===== config.mk =====
export PLATFORM = asap7
export DESIGN_NAME = r_resp_router
export DESIGN_NICKNAME = d
export VERILOG_FILES = /design/src/rtl/r_resp_router.sv
export SDC_FILE = /design/constraint.sdc
export NUM_CORES = 1
export LEC_CHECK = 0
export BUFFER_PORTS_ARGS = -buffer_cell BUFx2_ASAP7_75t_R
export CAP_MARGIN = 10
export CORE_UTILIZATION = 40
export CORNER = BC
export CTS_BUF_LIST = BUFx16f_ASAP7_75t_R
export DETAILED_ROUTE_END_ITERATION = 10
export PLACE_DENSITY = 0.8
export SLEW_MARGIN = 40
export SYNTH_ARGS = -nofsm -noshare
export SYNTH_HDL_FRONTEND = slang
export SYNTH_SLANG_ARGS = --single-unit

===== constraint.sdc =====
# times in ps, capacitances in fF
create_clock -name ACLK -period 370 [get_ports ACLK]
set_clock_uncertainty 15 [all_clocks]
set_input_delay 37 -clock ACLK [delete_from_list [all_inputs] [get_ports ACLK]]
set_output_delay 37 -clock ACLK [all_outputs]
set_load 1 [all_outputs]

===== src/rtl/r_resp_router.sv =====
// AXI R-channel return router for a 2-master/2-slave interconnect.
// Each master port owns a round-robin arbiter that holds its grant for a whole burst.

module r_resp_arb (
  input  logic       gclk,
  input  logic       grst_n,
  input  logic       en_i,
  input  logic [1:0] req_i,
  input  logic [1:0] vld_i,
  input  logic [1:0] last_i,
  input  logic       rready_i,
  output logic       gnt_o,
  output logic       sel_o,
  output logic [1:0] busy_o
);
  typedef enum logic [1:0] {IDLE, BUSY_S0, BUSY_S1} st_e;

  st_e  st_q, st_d;
  logic pri_q, pri_d;
  logic gnt, hs;

  always_ff @(posedge gclk or negedge grst_n) begin
    if (!grst_n) begin
      st_q  <= IDLE;
      pri_q <= 1'b0;
    end else begin
      st_q  <= st_d;
      pri_q <= pri_d;
    end
  end

  always_comb begin
    gnt   = 1'b0;
    sel_o = 1'b0;
    st_d  = st_q;
    pri_d = pri_q;
    case (st_q)
      IDLE: begin
        if (req_i == 2'b11) begin
          gnt   = 1'b1;
          sel_o = pri_q;
        end else if (req_i[0]) begin
          gnt   = 1'b1;
          sel_o = 1'b0;
        end else if (req_i[1]) begin
          gnt   = 1'b1;
          sel_o = 1'b1;
        end
      end
      BUSY_S0: begin
        gnt   = 1'b1;
        sel_o = 1'b0;
      end
      BUSY_S1: begin
        gnt   = 1'b1;
        sel_o = 1'b1;
      end
      default: st_d = IDLE;
    endcase
    gnt_o = gnt & en_i;
    hs    = gnt_o & vld_i[sel_o] & rready_i;
    if (hs) begin
      if (last_i[sel_o]) begin
        st_d  = IDLE;
        pri_d = ~sel_o;
      end else begin
        st_d  = sel_o ? BUSY_S1 : BUSY_S0;
      end
    end
  end

  assign busy_o = {st_q == BUSY_S1, st_q == BUSY_S0};
endmodule

module r_resp_router #(
  parameter int ID_BITS   = 4,
  parameter int IDS_BITS  = 8,
  parameter int DATA_BITS = 32
) (
  input  logic                 ACLK,
  input  logic                 ARESETn,
  input  logic [IDS_BITS-1:0]  RID_S0,
  input  logic [DATA_BITS-1:0] RDATA_S0,
  input  logic [1:0]           RRESP_S0,
  input  logic                 RLAST_S0,
  input  logic                 RVALID_S0,
  output logic                 RREADY_S0,
  input  logic [IDS_BITS-1:0]  RID_S1,
  input  logic [DATA_BITS-1:0] RDATA_S1,
  input  logic [1:0]           RRESP_S1,
  input  logic                 RLAST_S1,
  input  logic                 RVALID_S1,
  output logic                 RREADY_S1,
  output logic [ID_BITS-1:0]   RID_M0,
  output logic [DATA_BITS-1:0] RDATA_M0,
  output logic [1:0]           RRESP_M0,
  output logic                 RLAST_M0,
  output logic                 RVALID_M0,
  input  logic                 RREADY_M0,
  output logic [ID_BITS-1:0]   RID_M1,
  output logic [DATA_BITS-1:0] RDATA_M1,
  output logic [1:0]           RRESP_M1,
  output logic                 RLAST_M1,
  output logic                 RVALID_M1,
  input  logic                 RREADY_M1,
  output logic                 DROP_ERR
);
  localparam int MI_W = IDS_BITS - ID_BITS;

  logic [1:0][IDS_BITS-1:0]  rid_s;
  logic [1:0][DATA_BITS-1:0] dat_s;
  logic [1:0][1:0]           rsp_s;
  logic [1:0]                last_s, vld_s, rdy_s, rdy_m, lock, drop;
  logic [1:0][1:0]           req, busy;
  logic [1:0]                gnt, sel;
  logic [1:0][ID_BITS-1:0]   id_m;
  logic [1:0][DATA_BITS-1:0] dat_m;
  logic [1:0][1:0]           rsp_m;
  logic [1:0]                last_m, vld_m;
  logic                      active_q, drop_q;

  assign rid_s  = {RID_S1, RID_S0};
  assign dat_s  = {RDATA_S1, RDATA_S0};
  assign rsp_s  = {RRESP_S1, RRESP_S0};
  assign last_s = {RLAST_S1, RLAST_S0};
  assign vld_s  = {RVALID_S1, RVALID_S0};
  assign rdy_m  = {RREADY_M1, RREADY_M0};

  // Outputs stay quiet in reset and come alive on the first edge after release.
  always_ff @(posedge ACLK or negedge ARESETn) begin
    if (!ARESETn) begin
      active_q <= 1'b0;
      drop_q   <= 1'b0;
    end else begin
      active_q <= 1'b1;
      drop_q   <= |drop;
    end
  end

  // A slave locked in a burst ignores its current RID until RLAST.
  for (genvar s = 0; s < 2; s++) begin : g_slv
    logic [MI_W-1:0] idx;
    assign idx     = rid_s[s][IDS_BITS-1:ID_BITS];
    assign lock[s] = busy[0][s] | busy[1][s];
    assign drop[s] = active_q & vld_s[s] & ~lock[s] & (idx > MI_W'(1));
    for (genvar m = 0; m < 2; m++) begin : g_req
      assign req[m][s] = vld_s[s] & ~lock[s] & (idx == MI_W'(m));
    end
  end

  for (genvar m = 0; m < 2; m++) begin : g_mst
    r_resp_arb u_arb (
      .gclk     (ACLK),
      .grst_n   (ARESETn),
      .en_i     (active_q),
      .req_i    (req[m]),
      .vld_i    (vld_s),
      .last_i   (last_s),
      .rready_i (rdy_m[m]),
      .gnt_o    (gnt[m]),
      .sel_o    (sel[m]),
      .busy_o   (busy[m])
    );
    assign vld_m[m]  = gnt[m] & vld_s[sel[m]];
    assign id_m[m]   = gnt[m] ? rid_s[sel[m]][ID_BITS-1:0] : '0;
    assign dat_m[m]  = gnt[m] ? dat_s[sel[m]] : '0;
    assign rsp_m[m]  = gnt[m] ? rsp_s[sel[m]] : '0;
    assign last_m[m] = gnt[m] & last_s[sel[m]];
  end

  always_comb begin
    rdy_s = drop;
    for (int m = 0; m < 2; m++)
      for (int s = 0; s < 2; s++)
        if (gnt[m] && sel[m] == 1'(s) && rdy_m[m]) rdy_s[s] = 1'b1;
  end

  assign RREADY_S0 = rdy_s[0];
  assign RREADY_S1 = rdy_s[1];
  assign RID_M0    = id_m[0];
  assign RDATA_M0  = dat_m[0];
  assign RRESP_M0  = rsp_m[0];
  assign RLAST_M0  = last_m[0];
  assign RVALID_M0 = vld_m[0];
  assign RID_M1    = id_m[1];
  assign RDATA_M1  = dat_m[1];
  assign RRESP_M1  = rsp_m[1];
  assign RLAST_M1  = last_m[1];
  assign RVALID_M1 = vld_m[1];
  assign DROP_ERR  = drop_q;
endmodule

==> out/qor.csv, run 1 <==
metric,value,unit
hpwl,806,microns
wl_per_cell,2.37,microns
seq_area_frac_synth,12.7,%
synth.distinct_cells,34,
slowest_stage,DFFASRHQNx1,
yosysWarnings,1,
num_vias,3226,
post-route-period-util,93.9,%
period_minus_slack,347,ps
grt_max_degree,43,
cts_tree,done,
ir_drop,3270,uV
cts.path.max_buffers,2,
grt_pass1_vias,2931,
p_leak,23.0,nW
cp_slowest_stage_delay,62,ps
slew_headroom,67.8,%
syn-cell-area,23.9,sq um
viasPerCell,7.66,
detail_route.first_pass.iterations,4,
yosys_register_bits,8,
crit_chain,INVx4 > AOI221x1 > AND4x2 > OA21x2 > NOR3x2 > AO221x1 > BUFx2,
critPathMaxFanout,41,
fin_cells,421,
path_class,reg -> out,
initial_core_util,41.1,%
critPathRequiredTime,318,ps
finish.utilization,65.6,%
cts_sinks,8,
yosys.area_share.simple,19.8,%
synth-adder-area-share,0,%
htreeDepth,1,
ff2ff_setup_slack,58,ps
dpl_worst_slack,60.0,ps
wl_m3,446,microns
grt_util_all_layers,12.0,%
setup_ws,22.6,ps
ctsRootBufferMaster,BUFx16f,
grt_pass1_wl,1500,microns
drv_cap,0,
crit_family,compound AO/OA/AOI/OAI gates,
finalPower,0.390,mW
status,"complete, no violations",
insertion_delay,27,ps
worst_pin_slew,103,ps
arrival,295,ps
design.core.area,58.0,sq um
pin_count,175,
slew_violations,0,
synth-xor-area-share,0,%
syn_inst,197,
path_buf_inv,2,
gp_congestion,0.598,
grt_setup_unrepaired,false,
die_w,9.72,microns
drt_wl_total,996,microns
die_area,94.5,sq um
rows,28,
portBuffers,174,
endpoint_kind,primary output,
wl_m4,138,microns
power_density,10300,nW/um^2
fin_nets,459,
setup.worst_path.start,g_mst[1].u_arb.st_q[0],
worst_setup_path_start_kind,flop,
grt_overflow,0,
timing.fmax,2.88,GHz
layout-drive-gt1-share,57.8,%
area_delta_synth_final,59.4,%
finalSetupViolCount,0,
r2r_start,g_mst[1].u_arb.st_q[0],
placedCellCount,417,
die_height,9.72,microns
cts.clk_slew.worst_paths,6,ps
setup_tns,0,ps
final_hold_viol_count,0,
n_antenna_cell,0,
holdCritPathClass,in -> async,
synth_compound_area_share,56.5,%
ant_nets,0,
syn_avg_cell_area,0.121,sq um
cts_made_buffers,3,
synth_comb_area_leader,compound AO/OA/AOI/OAI gates,
drt_iter0_drc,145,
drc,0,
wl_m2,343,microns
area by class of cell:
type	count	area, sq um
fillers	316	20.0
multi-input cells	152	18.2
repair buffers	179	13.1
flip-flops and latches	8	3.03
well taps	56	1.63
clock buffers	3	0.962
inverters	14	0.685
tie cells	9	0.394
stage by stage:
stage	hold slack, ps	area (sq um)
CTS	7.64	38.0
finish	7.22	38.0
floorplan	5.10	24.2
global placement	26.8	37.0
detailed placement	26.8	37.0
global route	7.84	38.0
Yosys cell counts:
master	instances	area (sq um)
NAND2x1	5	0.437
NOR3x1	2	0.321
AND3x1	9	0.787
AND5x1	2	0.233
AND2x2	10	0.875
DFFASRHQNx1	8	3.03
INVx4	1	0.0875
AO21x1	6	0.525
AOI221x1	2	0.408
AOI21x1	2	0.233
NAND2x2	1	0.146
BUFx6f	4	0.583
NOR3x2	1	0.292
AO32x1	39	4.55
TIEHIx1	1	0.0437
BUFx2	18	1.31
AO31x2	2	0.467
AND4x2	2	0.233
INVx1	11	0.481
AO32x2	1	0.131
INVx2	2	0.117
AO22x2	1	0.146
AO22x1	39	5.12
OR3x1	5	0.437
AO222x2	1	0.175
AOI211x1	1	0.175
NOR2x1	4	0.350
OA211x2	1	0.117
AO221x2	2	0.321
OA21x2	3	0.306
OR4x1	6	0.612
OA31x2	1	0.219
AOI22x1	1	0.146
AO221x1	3	0.437
path summary, 6_finish.rpt:
kind / to / depth (start not counted)
min reg2reg: g_mst[1].u_arb.pri_q / 2
min: g_mst[0].u_arb.pri_q / 2
min in group ACLK: g_mst[0].u_arb.st_q[1] / 2
max in group asynchronous: g_mst[1].u_arb.pri_q / 2
max: RREADY_S1 / 7
max reg2reg: g_mst[1].u_arb.st_q[1] / 7
cells in the final DEF (no fill, tap or decap), drive strengths merged:
| cell | netlist | final |
|---|---|---|
| AND4 | 2 | 2 |
| TIEHI | 1 | 9 |
| AND2 | 10 | 10 |
| BUF | 22 | 182 |
| AND3 | 9 | 9 |
| AO221 | 5 | 5 |
| NOR2 | 4 | 4 |
| AO222 | 1 | 1 |
| AOI22 | 1 | 1 |
| OA211 | 1 | 1 |
| AOI211 | 1 | 1 |
| AO31 | 2 | 2 |
| OA31 | 1 | 1 |
| AOI21 | 2 | 2 |
| AO21 | 6 | 6 |
| NOR3 | 3 | 3 |
| NAND2 | 6 | 6 |
| AO32 | 40 | 40 |
| OR3 | 5 | 5 |
| DFFASRHQN | 8 | 8 |
| OR4 | 6 | 6 |
| AOI221 | 2 | 2 |
| INV | 14 | 14 |
| AND5 | 2 | 2 |
| AO22 | 40 | 40 |
| OA21 | 3 | 3 |
routing by layer:
layer / up-vias / GRT usage (%) / part of all wire (%)
M1: 1167 / - / -
M2: 1605 / 26.5 / 34
M6: 0 / 0 / 0
M3: 365 / 22.0 / 45
M5: 2 / 4.79 / 6.7
M7: - / 0 / 0
M4: 87 / 5.10 / 14
state kept, by name, indices dropped and copies added (netlist names):
signal and flops:
active_q 1, g_mst.u_arb.st_q 4, DROP_ERR 1, g_mst.u_arb.pri_q 2
worst register-to-register path: cells and delay by family (launching register included):
family | cells | stage delay (ps)
AOI/OAI and AO/OA | 3 | 139
buffers and inverters | 1 | 15
DFF | 1 | 62
and+or+nand+nor | 3 | 67
logic make-up after synthesis:
| group | after synthesis |
|---|---|
| flip-flops | 8 |
| AND/OR/NAND/NOR | 47 |
| AO/OA/AOI/OAI | 105 |
| buffers and inverters | 36 |
| other | 1 |
power breakdown:
part           internal (mW)  switching [mW]  total, mW
Clock                 0.0736          0.0180     0.0916
Sequential            0.0347          0.0127     0.0473
Combinational          0.125           0.127      0.251
repair_timing:
| item | in CTS | in global routing |
|---|---|---|
| setup endpoints to repair | 0 | 0 |
| hold buffers | 1 | 0 |
| hold endpoints to repair | 8 | 0 |
| gates resized for setup | 0 | 0 |
| setup buffers | 0 | 0 |
Power figures use the tool's default switching activity.
==> run 2: changes to the inputs <==
Settings changed: CTS_BUF_LIST BUFx16f_ASAP7_75t_R to default.
==> run 2 against run 1 <==
Register-to-register slack better by 2 ps. Combinational power is essentially flat. Sequential power about the same. Final area is 2.0% lower. Fmax shrank 0.31%. Flip-flop and latch count stayed put. Count of clock-buffer cells in the layout did not move. Worst setup slack got worse by 1.1 ps. Non-clock buffer count did not move. Global-route usage is the same. Critical path type unchanged. Largest cell class unchanged.
==> out/qor.csv, run 2 (synthesized netlist as in run 1, its figures left out) <==
metric,value,unit,change
drt_iter0_drc,135,,-6.9%
ctsRootBufferMaster,BUFx2,,
grt_pass1_wl,1500,microns,-0.13%
swShare,47.0,%,+6.7 points
post-route-period-util,94.2,%,+0.29 points
p_switching,0.151,mW,-4.3%
viasPerCell,7.65,,-0.15%
cts_sinks,8,,unchanged
grt_overflow,0,,unchanged
r2r_start,g_mst[1].u_arb.st_q[0],,
layout-drive-gt1-share,57.8,%,unchanged
ff2ff_setup_slack,60,ps,+2 ps
num_vias,3221,,-0.15%
cp-endpoint,RREADY_S1,,
critPathMaxFanout,41,,unchanged
finish.utilization,64.3,%,-1.3 points
grt_max_degree,43,,unchanged
reg2regPathDepth,7,,unchanged
fillerInstances,324,,+2.5%
ir_drop,1970,uV,-40%
grt_pass1_vias,2926,,-0.17%
timing.fmax,2.87,GHz,-0.31%
critPathRequiredTime,318,ps,about the same
area.sequential,3.03,sq um,unchanged
gp_congestion,0.598,,unchanged
wl_m2,339,microns,-1.2%
slew_headroom,70.6,%,+2.8 points
cts.path.max_buffers,2,,unchanged
drc,0,,unchanged
setup.worst_path.start,g_mst[1].u_arb.st_q[0],,
holdCritPathClass,in -> async,,
reg_top3,"g_mst.u_arb.st_q (4), g_mst.u_arb.pri_q (2)",,
multi_input_area,18.2,sq um,unchanged
pwr-share-seq,14.7,%,+2.6 points
design.core.area,58.0,sq um,unchanged
drv_cap,0,,unchanged
wl_m3,438,microns,-1.8%
ant_nets,0,,unchanged
stdcell_area,37.3,sq um,-2.0%
cts_made_buffers,3,,unchanged
hpwl,806,microns,unchanged
r2r-end,g_mst[1].u_arb.st_q[1],,
arrival,296,ps,about the same
initial_core_util,41.1,%,unchanged
endpoint_kind,primary output,,
rows,28,,unchanged
grt_util_all_layers,12.0,%,unchanged
path_class,reg -> out,,
detail_route.first_pass.iterations,4,,unchanged
post_dp_cell_area,37.0,sq um,unchanged
die_w,9.72,microns,unchanged
power_density,8600,nW/um^2,-16%
htreeDepth,1,,unchanged
period_minus_slack,348,ps,+1.08 ps
setup_ws,21.5,ps,-1.08 ps
cts.clk_slew.worst_paths,12,ps,+6 ps
dpl_worst_slack,60.0,ps,unchanged
power.share.clock,7.0,%,-16 points
wl_m4,145,microns,+5.1%
slew_violations,0,,unchanged
largest_reg_flops,4,,unchanged
grt_setup_unrepaired,false,,
portBuffers,174,,unchanged
worst_setup_path_start_kind,flop,,
cts_tree,done,,
wl_per_cell,2.36,microns,-0.40%
finalSetupViolCount,0,,unchanged
worst_pin_slew,94.0,ps,-8.93 ps
p_leak,22.2,nW,-3.7%
final_hold_viol_count,0,,unchanged
area_delta_synth_final,56.2,%,
p_int,0.170,mW,-27%
die_height,9.72,microns,unchanged
regMostFlops,g_mst.u_arb.st_q,,
die_area,94.5,sq um,unchanged
n_antenna_cell,0,,unchanged
drt_wl_total,992,microns,-0.40%
comb_power_share,78.3,%,+14 points
pin_count,175,,unchanged
fin_nets,459,,unchanged
final_common_cell,BUFx2,,
setup_tns,0,ps,unchanged
cts_setup_buffers,0,,unchanged
insertion_delay,28,ps,+2 ps
final_cell_mix,"BUFx2, AO22x1, AO32x1, INVx1, AND2x2",,
status,"complete, no violations",,
[run 2: layer usage]
metal  vias to the layer above  track usage [%]
M1                        1167                -
M2                        1594             26.6
M3                         371             21.8
M4                          87             4.98
M5                           2             5.06
M6                           0                0
M7                           -                0
[run 2: area by class of cell]
| type | count | area share [%] |
|---|---|---|
| Multi-Input combinational cell | 152 | 48.8 |
| Clock buffer | 3 | 0.587 |
| Timing Repair Buffer | 179 | 35.2 |
| Sequential cell | 8 | 8.14 |
| Inverter | 14 | 1.84 |
| Tap cell | 56 | 4.38 |
| Tie cell | 9 | 1.06 |
[run 2: how the worst min path moves through the flow]
| stage | startpoint | end | slack, ps | depth (start not counted) |
|---|---|---|---|---|
| after global placement | ARESETn | g_mst[0].u_arb.pri_q | 27 | 1 |
| after detailed placement | ARESETn | g_mst[0].u_arb.pri_q | 27 | 1 |
| after CTS | ARESETn | g_mst[0].u_arb.pri_q | 3 | 2 |
| after floorplan | ARESETn | DROP_ERR | 5 | 0 |
| final | ARESETn | g_mst[0].u_arb.pri_q | 2 | 2 |
| after global routing | ARESETn | g_mst[0].u_arb.pri_q | 3 | 2 |
[run 2: critical path: stages (launching register included)]
cell and delay (ps):
DFFASRHQNx1 64, INVx4 14, AOI221x1 28, AND4x2 30
OA21x2 28, NOR3x2 42, AO221x1 34, BUFx2 15
[run 2: power groups by stage]
stage               combinational [mW]  clock (mW)  sequential [mW]
floorplan                        0.176           0           0.0419
global placement                 0.248           0           0.0471
detailed placement               0.249           0           0.0475
CTS                              0.250      0.0225           0.0469
global route                     0.261      0.0234           0.0478
finish                           0.251      0.0225           0.0470
[run 2: timing repair]
action | 4_1_cts | 5_1_grt
endpoints found under the hold margin | 8 | 0
gates resized for setup | 0 | 0
hold buffers | 1 | 0
[run 2: stage by stage]
stage / hold WS [ps] / cells / power [mW]
floorplan: 5.10 / 205 / 0.218
global placement: 26.8 / 417 / 0.295
detailed placement: 26.8 / 417 / 0.296
CTS: 2.51 / 421 / 0.319
global route: 2.65 / 421 / 0.332
finish: 2.07 / 421 / 0.320
==> run 3: changes to the inputs <==
Settings changed: CORE_ASPECT_RATIO from default to 0.6, SETUP_SLACK_MARGIN from default to 40.0.
==> run 3 against run 2 <==
Worst setup slack improved by 20 ps. Via count increased by 1.6%. Combinational power rose by 9.6%. Register-to-register slack improved by 24 ps. Final area is 1.6% higher. Flip-flop and latch count unchanged. Critical path depth grew 1. Core utilization is 3.0 points higher. Hold slack worse by 0.17 ps.
==> out/qor.csv, run 3 (synthesized netlist as in run 1, its figures left out) <==
metric,value,unit,change
fin_cells,415,,-1.4%
cts.path.max_buffers,2,,unchanged
slew_headroom,81.6,%,+11 points
r2r_start,g_mst[0].u_arb.st_q[0],,
area_delta_synth_final,58.8,%,
design.core.area,56.3,sq um,-2.8%
worst_pin_slew,59.0,ps,-35.0 ps
grt_pass1_wl,1440,microns,-4.2%
viasPerCell,7.89,,+3.1%
die_height,7.98,microns,-18%
largest_reg_flops,4,,unchanged
layout-drive-gt1-share,59.0,%,+1.2 points
portBuffers,174,,unchanged
finish.utilization,67.2,%,+3.0 points
fillerInstances,320,,-1.2%
final_common_cell,BUFx2,,
crit_family,compound AO/OA/AOI/OAI gates,,
grt_util_all_layers,11.4,%,-0.51 points
insertion_delay,28,ps,about the same
wl_m2,296,microns,-13%
grt_setup_unrepaired,true,,
drc,0,,unchanged
setup_tns,0,ps,unchanged
die_w,12.0,microns,+23%
period_minus_slack,329,ps,-19.7 ps
power_density,9000,nW/um^2,+4.7%
post-route-period-util,88.9,%,-5.3 points
cp_slowest_stage_delay,59,ps,-5 ps
p_leak,23.1,nW,+4.2%
reg_top3,"g_mst.u_arb.st_q (4), g_mst.u_arb.pri_q (2)",,
crit_chain,INVx2 > AO221x2 > OR4x1 > AO21x1 > AND3x2 > BUFx6f > AO22x1 > BUFx2,,
final_cell_mix,"BUFx2, AO22x1, AO32x1, INVx1, AND2x2",,
timing.fmax,3.04,GHz,+6.0%
wl_m4,194,microns,+34%
grt_max_degree,43,,unchanged
wl_m3,384,microns,-12%
slew_violations,0,,unchanged
r2r-end,g_mst[1].u_arb.st_q[1],,
grt_pass1_vias,2991,,+2.2%
finalSetupViolCount,0,,unchanged
wl_per_cell,2.32,microns,-1.5%
ctsRootBufferMaster,BUFx2,,
cts_sinks,8,,unchanged
drt_iter0_drc,143,,+5.9%
fin_nets,467,,+1.7%
finalPower,0.341,mW,+6.5%
endpoint_kind,primary output,,
grt_overflow,0,,unchanged
critPathRequiredTime,318,ps,about the same
path_buf_inv,3,,+1
reg2regPathDepth,7,,unchanged
holdCritPathClass,in -> async,,
rows,21,,-25%
cts.clk_slew.worst_paths,11,ps,about the same
worst_setup_path_start_kind,flop,,
htreeDepth,1,,unchanged
slowest_stage,DFFASRHQNx1,,
ir_drop,3100,uV,+57%
drt_wl_total,963,microns,-2.9%
pin_count,175,,unchanged
ant_nets,0,,unchanged
placedCellCount,402,,-3.6%
path_class,reg -> out,,
initial_core_util,42.3,%,+1.2 points
regMostFlops,g_mst.u_arb.st_q,,
gp_congestion,0.582,,-2.6%
final_hold_viol_count,0,,unchanged
arrival,277,ps,-20 ps
drv_cap,0,,unchanged
die_area,95.5,sq um,+1.1%
cts_tree,done,,
n_antenna_cell,0,,unchanged
cts_made_buffers,3,,unchanged
hpwl,758,microns,-6.0%
critPathMaxFanout,23,,-44%
status,"complete, no violations",,
num_vias,3273,,+1.6%
ff2ff_setup_slack,84,ps,+24 ps
detail_route.first_pass.iterations,4,,unchanged
-- run 3: final cells by class --
| class | count | area, sq um | area share [%] |
|---|---|---|---|
| multi-input combinational | 154 | 18.6 | 49.2 |
| tap | 42 | 1.22 | 3.23 |
| inverter | 14 | 0.685 | 1.81 |
| timing repair buffer | 185 | 13.7 | 36.1 |
| clock buffer | 3 | 0.219 | 0.577 |
| sequential | 8 | 3.03 | 8.01 |
| tie | 9 | 0.394 | 1.04 |
-- run 3: how the worst max path moves through the flow --
stage	from	end	slack, ps	depth (start not counted)
6_report	g_mst[1].u_arb.st_q[1]	RDATA_M0[12]	41	8
5_1_grt	g_mst[1].u_arb.st_q[1]	RDATA_M0[12]	37	8
4_1_cts	g_mst[0].u_arb.st_q[1]	RDATA_M0[12]	42	8
3_5_place_dp	g_mst[1].u_arb.st_q[0]	RDATA_M0[12]	55	8
3_3_place_gp	g_mst[1].u_arb.st_q[0]	RDATA_M0[10]	58	8
2_1_floorplan	g_mst[0].u_arb.st_q[1]	RDATA_M0[10]	103	8
-- run 3: repair_timing --
item,in CTS,in global routing
hold buffers,1,0
pin swaps,1,2
setup buffers,2,5
gates cloned,1,1
endpoints found under the hold margin,8,0
setup endpoints to repair,40,77
gates resized for setup,2,3
-- run 3: per-stage QoR --
| stage | setup WS (ps) | hold slack (ps) | cell area [sq um] |
|---|---|---|---|
| floorplan | 103 | 5.10 | 24.2 |
| global placement | 58.0 | 27.1 | 36.5 |
| detailed placement | 55.1 | 27.0 | 36.5 |
| CTS | 42.1 | 2.22 | 37.3 |
| global route | 37.0 | 3.09 | 37.9 |
| finish | 41.2 | 1.90 | 37.9 |
-- run 3: power breakdown --
| part | internal [mW] | switching [mW] | leakage, nW | total [mW] |
|---|---|---|---|---|
| Combinational | 0.138 | 0.136 | 22.1 | 0.275 |
| Sequential | 0.0344 | 0.0101 | 0.908 | 0.0445 |
| Clock | 0.0109 | 0.0111 | 0.130 | 0.0219 |
| Total | 0.183 | 0.158 | 23.1 | 0.341 |
-- run 3: per-layer routing --
layer  global-route usage, %  vias up  share of wire, %
M5                      6.14        0               9.0
M6                         0        0                 0
M7                         0        -                 0
M3                      19.4      377                40
M2                      24.4     1618                31
M4                      7.11       90                20
M1                         -     1188                 -
